===== src/rtl/robertson_arbiter.sv =====
// robertson_arbiter: round-robin arbiter sharing one Robertson multiplier among N_REQ requesters.
// Operands are latched at grant and streamed to the multiplier; the product returns with a one-cycle ack.
module robertson_arbiter #(
    parameter int N_REQ   = 4,
    parameter int TIMEOUT = 255
) (
    input  logic                 clk,
    input  logic                 rst_n,
    input  logic [N_REQ-1:0]     req,
    input  logic [8*N_REQ-1:0]   op_m,
    input  logic [8*N_REQ-1:0]   op_q,
    output logic [N_REQ-1:0]     ack,
    output logic [15:0]          result,
    output logic                 err,
    output logic                 busy,
    output logic                 mul_enable,
    output logic [7:0]           mul_inbus,
    input  logic [7:0]           mul_outbus,
    input  logic                 mul_done
);
    localparam int PW = $clog2(N_REQ);
    localparam logic [7:0] TO = 8'(TIMEOUT);

    typedef enum logic [2:0] {IDLE, LOAD_M, LOAD_Q, WAIT, READ_LO, RESP} state_t;

    state_t           r_state;
    logic [PW-1:0]    r_ptr;
    logic [PW-1:0]    r_grant;
    logic [7:0]       r_m;
    logic [7:0]       r_q;
    logic [7:0]       r_hi;
    logic [7:0]       r_cnt;
    logic [7:0]       r_mul_inbus;
    logic [15:0]      r_result;
    logic [N_REQ-1:0] r_ack;
    logic             r_err;
    logic             r_busy;
    logic             r_mul_enable;
    logic [PW-1:0]    w_grant;
    logic             w_any;
    logic [N_REQ-1:0] w_onehot;
    logic [7:0]       w_m_sel;
    logic [7:0]       w_q_sel;

    // Scan from the farthest offset back to ptr so the requester nearest ptr wins.
    always_comb begin
        w_grant = r_ptr;
        for (int k = N_REQ - 1; k >= 0; k--) begin
            if (req[PW'((int'(r_ptr) + k) % N_REQ)]) w_grant = PW'((int'(r_ptr) + k) % N_REQ);
        end
    end

    assign w_any    = |req;
    assign w_onehot = {{(N_REQ-1){1'b0}}, 1'b1} << r_grant;
    assign w_m_sel  = op_m[{w_grant, 3'b000} +: 8];
    assign w_q_sel  = op_q[{w_grant, 3'b000} +: 8];

    always_ff @(posedge clk) begin
        if (!rst_n) begin
            r_state      <= IDLE;
            r_ptr        <= '0;
            r_grant      <= '0;
            r_m          <= '0;
            r_q          <= '0;
            r_hi         <= '0;
            r_cnt        <= '0;
            r_mul_inbus  <= '0;
            r_result     <= '0;
            r_ack        <= '0;
            r_err        <= 1'b0;
            r_busy       <= 1'b0;
            r_mul_enable <= 1'b0;
        end else begin
            case (r_state)
                IDLE: if (w_any) begin
                    r_grant      <= w_grant;
                    r_m          <= w_m_sel;
                    r_q          <= w_q_sel;
                    r_mul_inbus  <= w_m_sel;
                    r_mul_enable <= 1'b1;
                    r_busy       <= 1'b1;
                    r_state      <= LOAD_M;
                end
                LOAD_M: begin
                    r_mul_enable <= 1'b0;
                    r_mul_inbus  <= r_q;
                    r_state      <= LOAD_Q;
                end
                LOAD_Q: begin
                    r_cnt   <= '0;
                    r_state <= WAIT;
                end
                WAIT: begin
                    if (mul_done) begin
                        r_hi    <= mul_outbus;
                        r_state <= READ_LO;
                    end else begin
                        r_cnt <= r_cnt + 8'd1;
                        if (r_cnt + 8'd1 == TO) begin
                            r_result <= '0;
                            r_err    <= 1'b1;
                            r_ack    <= w_onehot;
                            r_state  <= RESP;
                        end
                    end
                end
                READ_LO: begin
                    r_result <= {r_hi, mul_outbus};
                    r_err    <= 1'b0;
                    r_ack    <= w_onehot;
                    r_state  <= RESP;
                end
                RESP: begin
                    r_ack   <= '0;
                    r_ptr   <= PW'((int'(r_grant) + 1) % N_REQ);
                    r_busy  <= 1'b0;
                    r_state <= IDLE;
                end
                default: r_state <= IDLE;
            endcase
        end
    end

    assign ack        = r_ack;
    assign result     = r_result;
    assign err        = r_err;
    assign busy       = r_busy;
    assign mul_enable = r_mul_enable;
    assign mul_inbus  = r_mul_inbus;
endmodule


===== config.mk =====
export PLATFORM = ihp-sg13g2
export DESIGN_NAME = robertson_arbiter
export DESIGN_NICKNAME = d
export VERILOG_FILES = /design/src/rtl/robertson_arbiter.sv
export SDC_FILE = /design/constraint.sdc
export NUM_CORES = 1
export LEC_CHECK = 0
export BUFFER_PORTS_ARGS = -buffer_cell sg13g2_buf_2
export CORE_MARGIN = 24
export CORE_UTILIZATION = 58
export CTS_CLUSTER_DIAMETER = 150
export DETAILED_ROUTE_END_ITERATION = 7
export GPL_TIMING_DRIVEN = 0
export PLACE_DENSITY_LB_ADDON = 0.2
export SYNTH_ARGS = -nofsm -noshare
export SYNTH_HDL_FRONTEND = slang
export SYNTH_SLANG_ARGS = --single-unit

===== constraint.sdc =====
create_clock -name clk -period 1.8 [get_ports clk]
set_input_delay 0.36 -clock clk [delete_from_list [all_inputs] [get_ports clk]]
set_output_delay 0.36 -clock clk [all_outputs]
set_load 0.02 [all_outputs]

-- Yosys cells after proc, flatten, opt, wreduce, memory -nomap -nowiden
Cells that the tools add are included.
- $add $sub $neg: 5
- magnitude comparators: 4
- equality and inequality tests: 10
- shift operators: 3
- muxes and demuxes: 36
- reduce and logical (&&, ||, !) cells: 15
- operators with widths (kind ; count):
    $shiftx 32x6->8 ; 2
    $mux 16 ; 2
    $pmux 16 s2 ; 1
    $pmux 8 s2 ; 2
    $lt 2x4->1 const B ; 4
    $mux 8 ; 2
    $pmux 3 s5 ; 1
    $pmux 4 s3 ; 1
    $reduce_and 2->1 ; 6
    $mux 1 ; 11
    $mux 3 ; 3
    $add 8x1->8 const B ; 1
    $bmux 1 s2 ; 4
    $eq 8x8->1 const B ; 1
    $mux 2 ; 4
    $mux 4 ; 2
    $reduce_bool 2->1 ; 4
    $eq 3x2->1 const B ; 2
    $eq 3x3->1 const B ; 2
    $ne 2x2->1 const B ; 3
    $pmux 1 s2 ; 3
    $reduce_and 3->1 ; 2
    $add 2x1->2 const B ; 2
    $add 2x2->2 const B ; 2
    other kinds (6) ; 6
- bits in registers: 62
- input bits: 79
- output and inout port bits: 31

-- Depth between registers and ports, before layout
Gate-level depths: netlist of the first run.
- word-level depth: 11
- gate-level depth with buffers: 8
- mapped depth without buffers: 5

-- Worst setup path after synthesis of the first run
No wires, ideal clock.
- path type: input -> register
- from: input port req[3]
- to: register r_mul_inbus[6] (netlist: mul_inbus[6])
- library setup time: 0.121 ns
- data arrival time: 1.206 ns
- data required time: 1.679 ns
- path slack: 0.473 ns
- stages on the path: 8
- buffers on the path: 3
- cells stage by stage: buf_2 -> or4_1 -> buf_2 -> and2_1 -> nand2_2 -> buf_2 -> a221oi_1 -> or3_1
- longest elaborated chain between the ends: 10
- elaborated cells between the ends (all ways): 22
- RTL lines (item ; line ; text):
    from (decl) ; 9 ; input logic [N_REQ-1:0] req,
    $bmux 1 s2 ; 49 ; if (req[PW'((int'(r_ptr) + k) % N_REQ)]) w_grant = PW'((int'(r_ptr) + k) % N_REQ);
    $mux 1 (not written as such) (2 in series) ; 49 ;
    $mux 2 (4 in series) ; 49 ;
    $shiftx 32x6->8 ; 55 ; assign w_m_sel = op_m[{w_grant, 3'b000} +: 8];
    $mux 8 ; 75 ; IDLE: if (w_any) begin
    $pmux 8 s2 ; 74 ; case (r_state)
    to (signal assigned) ; 79 ; r_mul_inbus <= w_m_sel;
    to (signal assigned) ; 86 ; r_mul_inbus <= r_q;
    to (decl) ; 33 ; logic [7:0] r_mul_inbus;
Several ways; a longest one is shown, not always the timed one. The select of a mux whose other input is x is not followed.
A chain may end at the register's enable or synchronous reset.

-- Worst setup path after layout of the first run
- from: register r_state[0]
- to: register r_result[13] (netlist: result[13])
- longest elaborated chain between the ends: 3
- elaborated cells between the ends (all ways): 7
- RTL lines (item ; line ; text):
    from (decl) ; 26 ; state_t r_state;
    from (signal assigned) ; 60 ; r_state <= IDLE;
    from (signal assigned) ; 82 ; r_state <= LOAD_M;
    from (signal assigned) ; 87 ; r_state <= LOAD_Q;
    $eq 3x2->1 or $eq 3x3->1 (tied branches) ; 74 ;
    $ne 2x2->1 (no line) or $reduce_bool 2->1 (tied branches) ; n/a ;
    $reduce_and 3->1 (no line) ; n/a ;
    to (signal assigned) ; 108 ; r_result <= {r_hi, mul_outbus};
    to (decl) ; 34 ; logic [15:0] r_result;
Several ways; a longest one is shown, not always the timed one.

==> metrics.yaml, run 1 <==
floorplanning:
  num_rows: 28
  nWellTaps: 0
  ios: 110
  dieWidth_um: 158
  initial_core_util: 0.606
  fp.dieH_um: 158
  fp.coreArea_um2: 11600
  dieArea_um2: 25000
worst_setup_path:
  crit_top_cell: "buf_1"
  cpPeakStageDelay_ns: 0.20
  cp-startpoint: "r_state[0]"
  critPathTopFamily: "buffers and inverters"
  reg2reg_setup_slack_ns: 0.14
  r2r_cells: 10
  critPathBufInv: 6
  arrival_ns: 1.85
  endpoint: "result[13]"
  crit_path_cell_trace: "buf_2 -> buf_1 -> nor2_1 -> and2_1 -> buf_2 -> buf_1 -> buf_1 -> buf_1 -> nand2_1 -> a21oi_1"
  cp_max_fo: 8
  cp_num_cells: 10
  crit_required_ns: 1.99
  worstSetupStartpointType: "flop"
  worstReg2RegStart: "r_state[0]"
  crit_slowest_cell: "dfrbpq_1"
  cp-end-kind: "flop"
  worstSetupPathType: "flop to flop"
  worstReg2RegEnd: "result[13]"
global_routing:
  grt_pass1_vias: 4292
  track_usage: 0.102
  grt_antenna_before_repair: 0
  grt_remaining_overflow: 0
  grt_max_degree: 17
  grt_pass1_wl_um: 28100
layout:
  multi_input_area_um2: 3480
  layoutNonFillerInstCount: 707
  n_antenna_cell: 0
  final_cell_mix: "buf_2, o21ai_1, a21oi_1"
  final_util: 0.783
  filler_cell_count: 555
  drive_gt1_frac: 0.221
  seqCellArea_um2: 3040
  area_growth_pct: 29.3
  final_common_cell: "buf_2"
  nets: 786
sta:
  setup-tns-final_ns: 0
  max_slew_margin: 0.853
  hold_viol: 0
  finalClockSkew_ns: 0.00178
  setup_violations: 0
  min_period_ns: 1.66
  rsz0062_at_grt: "false"
  worst_pin_slew_ns: 0.370
  drv_fanout: 1
  slew_viol_final: 0
  post-route-period-util: 0.920
  fmax_mhz: 604
clock_tree:
  numCtsBuffers: 17
  clock_path_buffers: 2
  cts_resized: 0
  cts_hold_buffers: 0
  post_cts.repair.setup_buffers: 0
  root_buffer: "buf_4"
  cts.sinks: 62
  clk_pin_slew_worst_paths_ns: 0.03
  insertion_delay_ns: 0.33
  cts_max_level: 4
  cts_tree: "done"
synth:
  yosysWarnings: 1
  synth_comb_area_leader: "simple AND/OR/NAND/NOR gates"
  synth-xor-area-share: 0.0144
  synth_area_leader_cell: "dfrbpq_1"
  synth_area_leaders: "dfrbpq_1, o21ai_1, a21oi_1, nand2_1, nand3_1"
  synth_mux_area_frac: 0.0129
  synth_top_area_share: 0.431
  synth_cell_types: 34
  synth_cells: 486
  synth_simple_gate_area_frac: 0.235
  synth-compound-area-share: 0.232
  syn_area_per_cell_um2: 14.5
  seq_area_frac_synth: 0.431
  synthesis.area_um2: 7050
  synth_seq_cells: 62
routing:
  ant_nets: 0
  wl_per_cell_um: 26.3
  wl_um: 18600
  num_vias: 4456
  wl_metal3_um: 8070
  route.detailed.drc: 0
  first_pass_iters: 5
  drt-metal2-wl_um: 8890
  wl_metal4_um: 1620
  drtIter0Drc: 341
  vias_per_cell: 6.30
power:
  cellLeakagePower_nw: 207
  peakVddDrop_v: 0.00581
  power_density_nw_per_um2: 376
  p_total_w: 0.00343
min_path:
  min-delay-start: "mul_outbus[5]"
  holdCritPathClass: "primary input to flop"
  hold_depth: 3
status:
  violations: "max-fanout violations"
  status: "finished, violations left"
placed_design:
  gp_congestion: 0.585
  io_buffers: 107
  dp_cells: 688
  dpl.hpwl_um: 15000
job:
  drv_cap: 0
cell type report:
cell class              count  share of cell area
multi-input cells         364               0.382
inverters                   7             0.00418
tie cells                  62              0.0494
clock inverters             2             0.00119
flip-flops and latches     62               0.333
plain buffers              52              0.0532
repair buffers            141               0.134
clock buffers              17              0.0430
logic make-up (layout without fill, tap and decap cells):
kind of cell,Yosys count,in the layout
flip-flops,62,62
AND/OR/NAND/NOR,188,188
buffers and inverters,59,219
XOR/XNOR,7,7
multiplexers,5,5
AO/OA/AOI/OAI,164,164
other,1,62
cells in the mapped netlist, drive strengths merged:
cell / count
or4: 1
nand3b: 3
nor4: 1
and4: 2
or3: 9
dfrbpq: 62
a21o: 8
nand2: 51
inv: 7
buf: 52
a22oi: 10
or2: 1
and3: 4
and2: 26
tiehi: 1
a221oi: 16
nor2b: 5
nor2: 31
a21oi: 65
xnor2: 2
o21ai: 65
nor3: 15
nand3: 28
nand2b: 6
nand4: 5
xor2: 5
mux2: 5
power by group:
group,internal [W],switching (W)
Sequential,0.00195,0.0000264
Clock,0.000671,0.000382
Combinational,0.000167,0.000236
Total,0.00278,0.000644
worst min path at each step:
stage                     slack, ns    endpoint
after global routing           0.18   result[5]
after global placement         0.29         err
final                          0.21   result[5]
after floorplan                0.27  result[10]
after CTS                      0.20   result[5]
after detailed placement       0.29         err
flip-flops by register name, summed over array words and instances (netlist names), 2 cells and up:
name,count
r_q,8
ack,4
result,16
r_grant,2
r_ptr,2
r_cnt,8
r_hi,8
r_state,3
mul_inbus,8
worst reg2reg max path: stages (launching register included):
cell and delay, ns:
dfrbpq_1 0.20, buf_2 0.10, buf_1 0.14, nor2_1 0.13, and2_1 0.12, buf_2 0.09, buf_1 0.18, buf_1 0.15
buf_1 0.19, nand2_1 0.12, a21oi_1 0.10
per-layer routing:
layer	vias to the layer above	track usage	part of all wire
Metal2	2045	0.262	0.48
Metal3	263	0.153	0.43
Metal1	2144	-	-
Metal5	-	0	0.0013
Metal4	4	0.00445	0.087
through the flow:
| step | worst slack (ns) | hold WS (ns) | cell area, µm² |
|---|---|---|---|
| final | 0.145 | 0.214 | 9110 |
| after global routing | 0.0105 | 0.179 | 9110 |
| after CTS | 0.136 | 0.200 | 9110 |
| after detailed placement | 0.108 | 0.293 | 8710 |
| after global placement | 0.272 | 0.286 | 8460 |
| after floorplan | 0.473 | 0.274 | 7490 |
(Power assumes the default switching activity.)
==> run 2: changes to the inputs <==
Settings changed: ABC_AREA set to 1.
==> run 2 against run 1 <==
  * The run still ends with max-fanout violations unresolved
  * Core utilization is 1.4 points higher
  * First-iteration DRC count is 18% lower
  * Die area is 5.7% lower
  * Synthesized cell count is 2.5% lower
==> metrics.yaml, run 2 <==
status:
  status: "finished, violations left"  # unchanged
  violations: "max-fanout violations"  # unchanged
floorplanning:
  nWellTaps: 0  # unchanged
  ios: 110  # unchanged
  fp.coreArea_um2: 10800  # was 11600 µm²
  dieWidth_um: 154  # was 158 µm
  dieArea_um2: 23600  # was 25000 µm²
  fp.dieH_um: 154  # was 158 µm
  num_rows: 27  # was 28
  initial_core_util: 0.601  # was 0.606
worst_setup_path:
  cp-end-kind: "flop"  # unchanged
  worstReg2RegStart: "r_ptr[0]"  # was r_state[0]
  arrival_ns: 1.86  # was 1.85 ns
  crit_required_ns: 1.99  # about the same
  cp_max_fo: 8  # unchanged
  worstSetupPathType: "flop to flop"  # unchanged
  worstSetupStartpointType: "flop"  # unchanged
  cp-startpoint: "r_ptr[0]"  # was r_state[0]
clock_tree:
  cts.sinks: 62  # unchanged
  insertion_delay_ns: 0.33  # about the same
  cts_hold_buffers: 0  # unchanged
  cts_tree: "done"  # unchanged
  clock_path_buffers: 2  # unchanged
  cts_max_level: 4  # unchanged
  root_buffer: "buf_4"  # unchanged
  clk_pin_slew_worst_paths_ns: 0.03  # about the same
  numCtsBuffers: 17  # unchanged
sta:
  post-route-period-util: 0.926  # was 0.920
  hold_ws_ns: 0.219  # was 0.214 ns
  fmax_mhz: 600  # was 604 MHz
  finalClockSkew_ns: 0.00397  # was 0.00178 ns
  setup_violations: 0  # unchanged
  min_period_ns: 1.67  # was 1.66 ns
  slew_viol_final: 0  # unchanged
  hold_viol: 0  # unchanged
  max_slew_margin: 0.823  # was 0.853
  drv_fanout: 1  # unchanged
  setup-tns-final_ns: 0  # unchanged
  worst_pin_slew_ns: 0.443  # was 0.370 ns
layout:
  final_cell_mix: "buf_2, nand2_1, a21oi_1"  # was buf_2, o21ai_1, a21oi_1
  largest_reg_flops: 16  # unchanged
  final_common_cell: "buf_2"  # unchanged
  final_util: 0.797  # was 0.783
  drive_gt1_frac: 0.231  # was 0.221
  nets: 772  # was 786
  area_growth_pct: 32.7  # was 29.3%
  n_antenna_cell: 0  # unchanged
  layoutNonFillerInstCount: 693  # was 707
power:
  p_comb_frac: 0.150  # was 0.118
  power_switching_share: 0.207  # was 0.188
  seqPwrFrac: 0.560  # was 0.575
  p_int_w: 0.00289  # was 0.00278 W
  clockPowerShare: 0.290  # was 0.307
  cellLeakagePower_nw: 190  # was 207 nW
  peakVddDrop_v: 0.00677  # was 0.00581 V
  power_density_nw_per_um2: 424  # was 376 nW/µm²
  p_switching_w: 0.000752  # was 0.000644 W
global_routing:
  track_usage: 0.0932  # was 0.102
  grt_pass1_vias: 3771  # was 4292
  grt_remaining_overflow: 0  # unchanged
  grt_antenna_before_repair: 0  # unchanged
  grt_pass1_wl_um: 24800  # was 28100 µm
  grt_max_degree: 17  # unchanged
placed_design:
  dpl.hpwl_um: 13100  # was 15000 µm
  io_buffers: 108  # was 107
  dp_cells: 665  # was 688
  gp_congestion: 0.542  # was 0.585
synth:
  synth_cells: 474  # was 486
  synth_common_cells: "nand2_1, a21oi_1, dfrbpq_1"  # was o21ai_1, a21oi_1, dfrbpq_1
  synth_seq_cells: 62  # unchanged
  synth_area_leaders: "dfrbpq_1, nand2_1, a21oi_1, o21ai_1, nor2_1"  # was dfrbpq_1, o21ai_1, a21oi_1, nand2_1, nand3_1
  yosysMostFrequentCell: "nand2_1"  # was o21ai_1
  seq_area_frac_synth: 0.469  # was 0.431
  synth_top_area_share: 0.469  # was 0.431
  syn_area_per_cell_um2: 13.7  # was 14.5 µm²
  synth_cell_types: 28  # was 34
  synth_area_leader_cell: "dfrbpq_1"  # unchanged
  yosysWarnings: 1  # unchanged
  ys.flop_type: "dfrbpq_1"  # unchanged
  synthesis.area_um2: 6470  # was 7050 µm²
routing:
  wl_per_cell_um: 23.1  # was 26.3 µm
  route.detailed.drc: 0  # unchanged
  wl_um: 16000  # was 18600 µm
  drt-metal2-wl_um: 8900  # was 8890 µm
  num_vias: 3810  # was 4456
  wl_metal3_um: 6220  # was 8070 µm
  ant_nets: 0  # unchanged
  wl_metal4_um: 901  # was 1620 µm
  drtIter0Drc: 278  # was 341
  vias_per_cell: 5.50  # was 6.30
  first_pass_iters: 4  # was 5
min_path:
  holdCritPathClass: "primary input to flop"  # unchanged
  min-delay-start: "mul_outbus[6]"  # was mul_outbus[5]
job:
  drv_cap: 0  # unchanged
## run 2: area by class of cell
| cell class | count | area (µm²) |
|---|---|---|
| Buffer | 21 | 229 |
| Clock buffer | 17 | 392 |
| Clock inverter | 2 | 10.9 |
| Fill cell | 474 | 2190 |
| Inverter | 42 | 241 |
| Multi-Input combinational cell | 348 | 2990 |
| Sequential cell | 62 | 3040 |
| Tie cell | 62 | 450 |
| Timing Repair Buffer | 139 | 1240 |
## run 2: critical path, stage by stage (launching register included)
cell and delay, ns:
dfrbpq_1 0.18, buf_8 0.08, buf_8 0.08, xnor2_1 0.14
buf_1 0.10, a21oi_2 0.06, nand2_2 0.08, nand2_2 0.08
buf_8 0.09, buf_4 0.10, buf_4 0.10, buf_4 0.11
o21ai_1 0.08, nand2_1 0.05, nand3_1 0.12, o21ai_1 0.08
## run 2: what timing repair did
action,in CTS,in global routing
endpoints found under the setup margin,9,20
setup buffers,1,8
resized for setup,4,14
pin swaps,0,12
## run 2: logic make-up (layout without fill, tap and decap cells)
logic type | after synthesis | count (layout) | share of synthesized area
and+or+nand+nor | 224 | 224 | 0.279
xor gates and xnor gates | 3 | 3 | 0.00673
other | 1 | 62 | 0.00112
DFF | 62 | 62 | 0.469
buffers and inverters | 63 | 221 | 0.0726
AOI/OAI and AO/OA | 121 | 121 | 0.172
## run 2: metal layers
metal / share of wire / GRT usage
Metal2: 0.56 / 0.251
Metal3: 0.39 / 0.133
Metal4: 0.056 / 0.00384
Metal5: 0.000062 / 0
## run 2: path summary, 6_finish.rpt
kind,endpoint,slack (ns),cells after the start
worst min-delay path,result[6],0.22,3
worst min register to register,r_cnt[7],0.29,1
worst max register to register,mul_inbus[6],0.13,15
worst max-delay path,mul_inbus[6],0.13,15
## run 2: per-stage QoR
step	area (µm²)	worst slack [ns]	total power, W
floorplan	6920	0.541	0.00236
global placement	7900	0.156	0.00253
detailed placement	8060	-0.216	0.00257
CTS	8480	0.00210	0.00363
global route	8590	-0.00814	0.00378
finish	8590	0.133	0.00364
## run 2: power groups by stage
stage / Combinational (W) / Clock [W] / Sequential (W)
2_1_floorplan: 0.000293 / 0 / 0.00207
3_3_place_gp: 0.000479 / 0 / 0.00205
3_5_place_dp: 0.000519 / 0 / 0.00206
4_1_cts: 0.000525 / 0.00106 / 0.00204
5_1_grt: 0.000607 / 0.00113 / 0.00205
6_report: 0.000545 / 0.00106 / 0.00204
==> run 3: changes to the inputs <==
Settings changed: CORE_ASPECT_RATIO set to 1.75.
==> run 3 against run 2 <==
  * The flow still finishes with violations (max-fanout violations)
  * Core utilization down 0.65 points
  * Sequential power is essentially flat
  * Die area is 1.7% higher
  * Via count is 2.1% higher
  * Register-to-register slack got worse by 0.02 ns
  * Global-route usage hardly changed
  * Highest routed layer unchanged
==> metrics.yaml, run 3 (same netlist as run 2, synthesis figures left out) <==
min_path:
  holdCritPathClass: "primary input to flop"  # unchanged
clock_tree:
  root_buffer: "buf_4"  # unchanged
  cts_max_level: 4  # unchanged
  numCtsBuffers: 17  # unchanged
  cts_tree: "done"  # unchanged
  clock_path_buffers: 2  # unchanged
  insertion_delay_ns: 0.33  # about the same
  cts.sinks: 62  # unchanged
  clk_pin_slew_worst_paths_ns: 0.03  # about the same
  cts_hold_buffers: 0  # unchanged
sta:
  finalClockSkew_ns: 0.00366  # was 0.00397 ns
  worst_pin_slew_ns: 0.414  # was 0.443 ns
  hold_ws_ns: 0.223  # was 0.219 ns
  max_slew_margin: 0.835  # was 0.823
  post-route-period-util: 0.938  # was 0.926
  drv_fanout: 1  # unchanged
  rsz0062_at_grt: "true"
  min_period_ns: 1.69  # was 1.67 ns
  setup-tns-final_ns: 0  # unchanged
  fmax_mhz: 592  # was 600 MHz
  hold_viol: 0  # unchanged
  slew_viol_final: 0  # unchanged
  setup_violations: 0  # unchanged
  setup_ws_ns: 0.112  # was 0.133 ns
layout:
  final_common_cell: "buf_2"  # unchanged
  nets: 773  # was 772
  area_growth_pct: 32.4  # was 32.7%
  n_antenna_cell: 0  # unchanged
  final_cell_mix: "buf_2, nand2_1, a21oi_1"  # unchanged
  largest_reg_flops: 16  # unchanged
  post-route-cell-area_um2: 8570  # was 8590 µm²
  drive_gt1_frac: 0.228  # was 0.231
global_routing:
  grt_max_degree: 17  # unchanged
  grt_pass1_wl_um: 24700  # was 24800 µm
  track_usage: 0.0934  # was 0.0932
  grt_antenna_before_repair: 0  # unchanged
  grt_pass1_vias: 3746  # was 3771
  grt_remaining_overflow: 0  # unchanged
routing:
  first_pass_iters: 4  # unchanged
  wl_per_cell_um: 23.4  # was 23.1 µm
  drtIter0Drc: 265  # was 278
  ant_nets: 0  # unchanged
  vias_per_cell: 5.61  # was 5.50
  route.detailed.drc: 0  # unchanged
  num_vias: 3890  # was 3810
  wl_um: 16200  # was 16000 µm
floorplanning:
  nWellTaps: 0  # unchanged
  dieArea_um2: 24000  # was 23600 µm²
  fp.coreArea_um2: 10800  # about the same
  fp.dieH_um: 188  # was 154 µm
  ios: 110  # unchanged
  initial_core_util: 0.597  # was 0.601
  dieWidth_um: 128  # was 154 µm
  num_rows: 36  # was 27
job:
  drv_cap: 0  # unchanged
worst_setup_path:
  arrival_ns: 1.89  # was 1.86 ns
  cpPeakStageDelay_ns: 0.19  # was 0.18 ns
  worstSetupPathType: "flop to flop"  # unchanged
  crit_slowest_cell: "dfrbpq_1"  # unchanged
  cp-end-kind: "flop"  # unchanged
  crit_required_ns: 2.00  # was 1.99 ns
  worstSetupStartpointType: "flop"  # unchanged
  critPathTopFamily: "buffers and inverters"  # unchanged
  cp_max_fo: 8  # unchanged
  crit_path_cell_trace: "buf_8 -> buf_4 -> inv_4 -> nand2_1 -> nand2_1 -> a21oi_1 -> nand2_2 -> nand2_2 -> buf_8 -> buf_2 -> buf_4 -> buf_4 -> o21ai_1 -> nand2_1 -> nand3_1 -> o21ai_1"  # was buf_8 -> buf_8 -> xnor2_1 -> buf_1 -> a21oi_2 -> nand2_2 -> nand2_2 -> buf_8 -> buf_4 -> buf_4 -> buf_4 -> o21ai_1 -> nand2_1 -> nand3_1 -> o21ai_1
  critPathBufInv: 7  # unchanged
power:
  power_density_nw_per_um2: 424  # about the same
  cellLeakagePower_nw: 190  # about the same
  peakVddDrop_v: 0.00826  # was 0.00677 V
status:
  violations: "max-fanout violations"  # unchanged
  status: "finished, violations left"  # unchanged
placed_design:
  placed_cell_area_um2: 8060  # unchanged
  dpl.hpwl_um: 13500  # was 13100 µm
  place_ws_ns: -0.190  # was -0.216 ns
  gp_congestion: 0.579  # was 0.542
  io_buffers: 108  # unchanged
==> run 3: path summary, 6_finish.rpt <==
check | startpoint | end | slack, ns | depth (start not counted)
hold / removal | mul_outbus[5] | result[5] | 0.22 | 3
setup reg to reg | r_ptr[0] | mul_inbus[5] | 0.11 | 16
setup / recovery | r_ptr[0] | mul_inbus[5] | 0.11 | 16
hold reg to reg | r_hi[1] | r_hi[1] | 0.29 | 2
==> run 3: layer usage <==
| layer | up-vias | global-route usage | routed length (µm) |
|---|---|---|---|
| Metal1 | 1991 | - | - |
| Metal2 | 1735 | 0.253 | 8900 |
| Metal3 | 162 | 0.128 | 6290 |
| Metal4 | 2 | 0.00525 | 1010 |
| Metal5 | - | 0 | 18 |
==> run 3: layout make-up <==
| cell class | count | area, µm² |
|---|---|---|
| multi-input combinational | 348 | 2970 |
| inverter | 42 | 241 |
| timing repair buffer | 140 | 1240 |
| buffer | 21 | 229 |
| clock buffer | 17 | 392 |
| clock inverter | 2 | 10.9 |
| tie | 62 | 450 |
| fill | 494 | 2270 |
| sequential | 62 | 3040 |
==> run 3: timing repair <==
item | in CTS | in global routing
pin swaps | 1 | 2
setup endpoints to repair | 11 | 20
setup buffers | 1 | 9
resized for setup | 3 | 11
==> run 3: worst register-to-register path: cells and delay by family, from the launching register on <==
kind	cells	stage delay (ns)
compound gates	3	0.24
buf+inv	7	0.69
flops	1	0.19
simple gates	6	0.44
==> run 3: metrics by stage <==
step	utilization	instances	total power, W
finish	0.790	694	0.00363
global route	0.790	694	0.00377
CTS	0.781	685	0.00363
detailed placement	0.743	665	0.00258
global placement	0.728	643	0.00253
floorplan	-	535	0.00236
==> run 3: power breakdown <==
part	internal (W)	switching (W)	total, W
clock network	0.000671	0.000368	0.00104
registers	0.00200	0.0000446	0.00204
logic	0.000219	0.000330	0.000550
total	0.00289	0.000743	0.00363
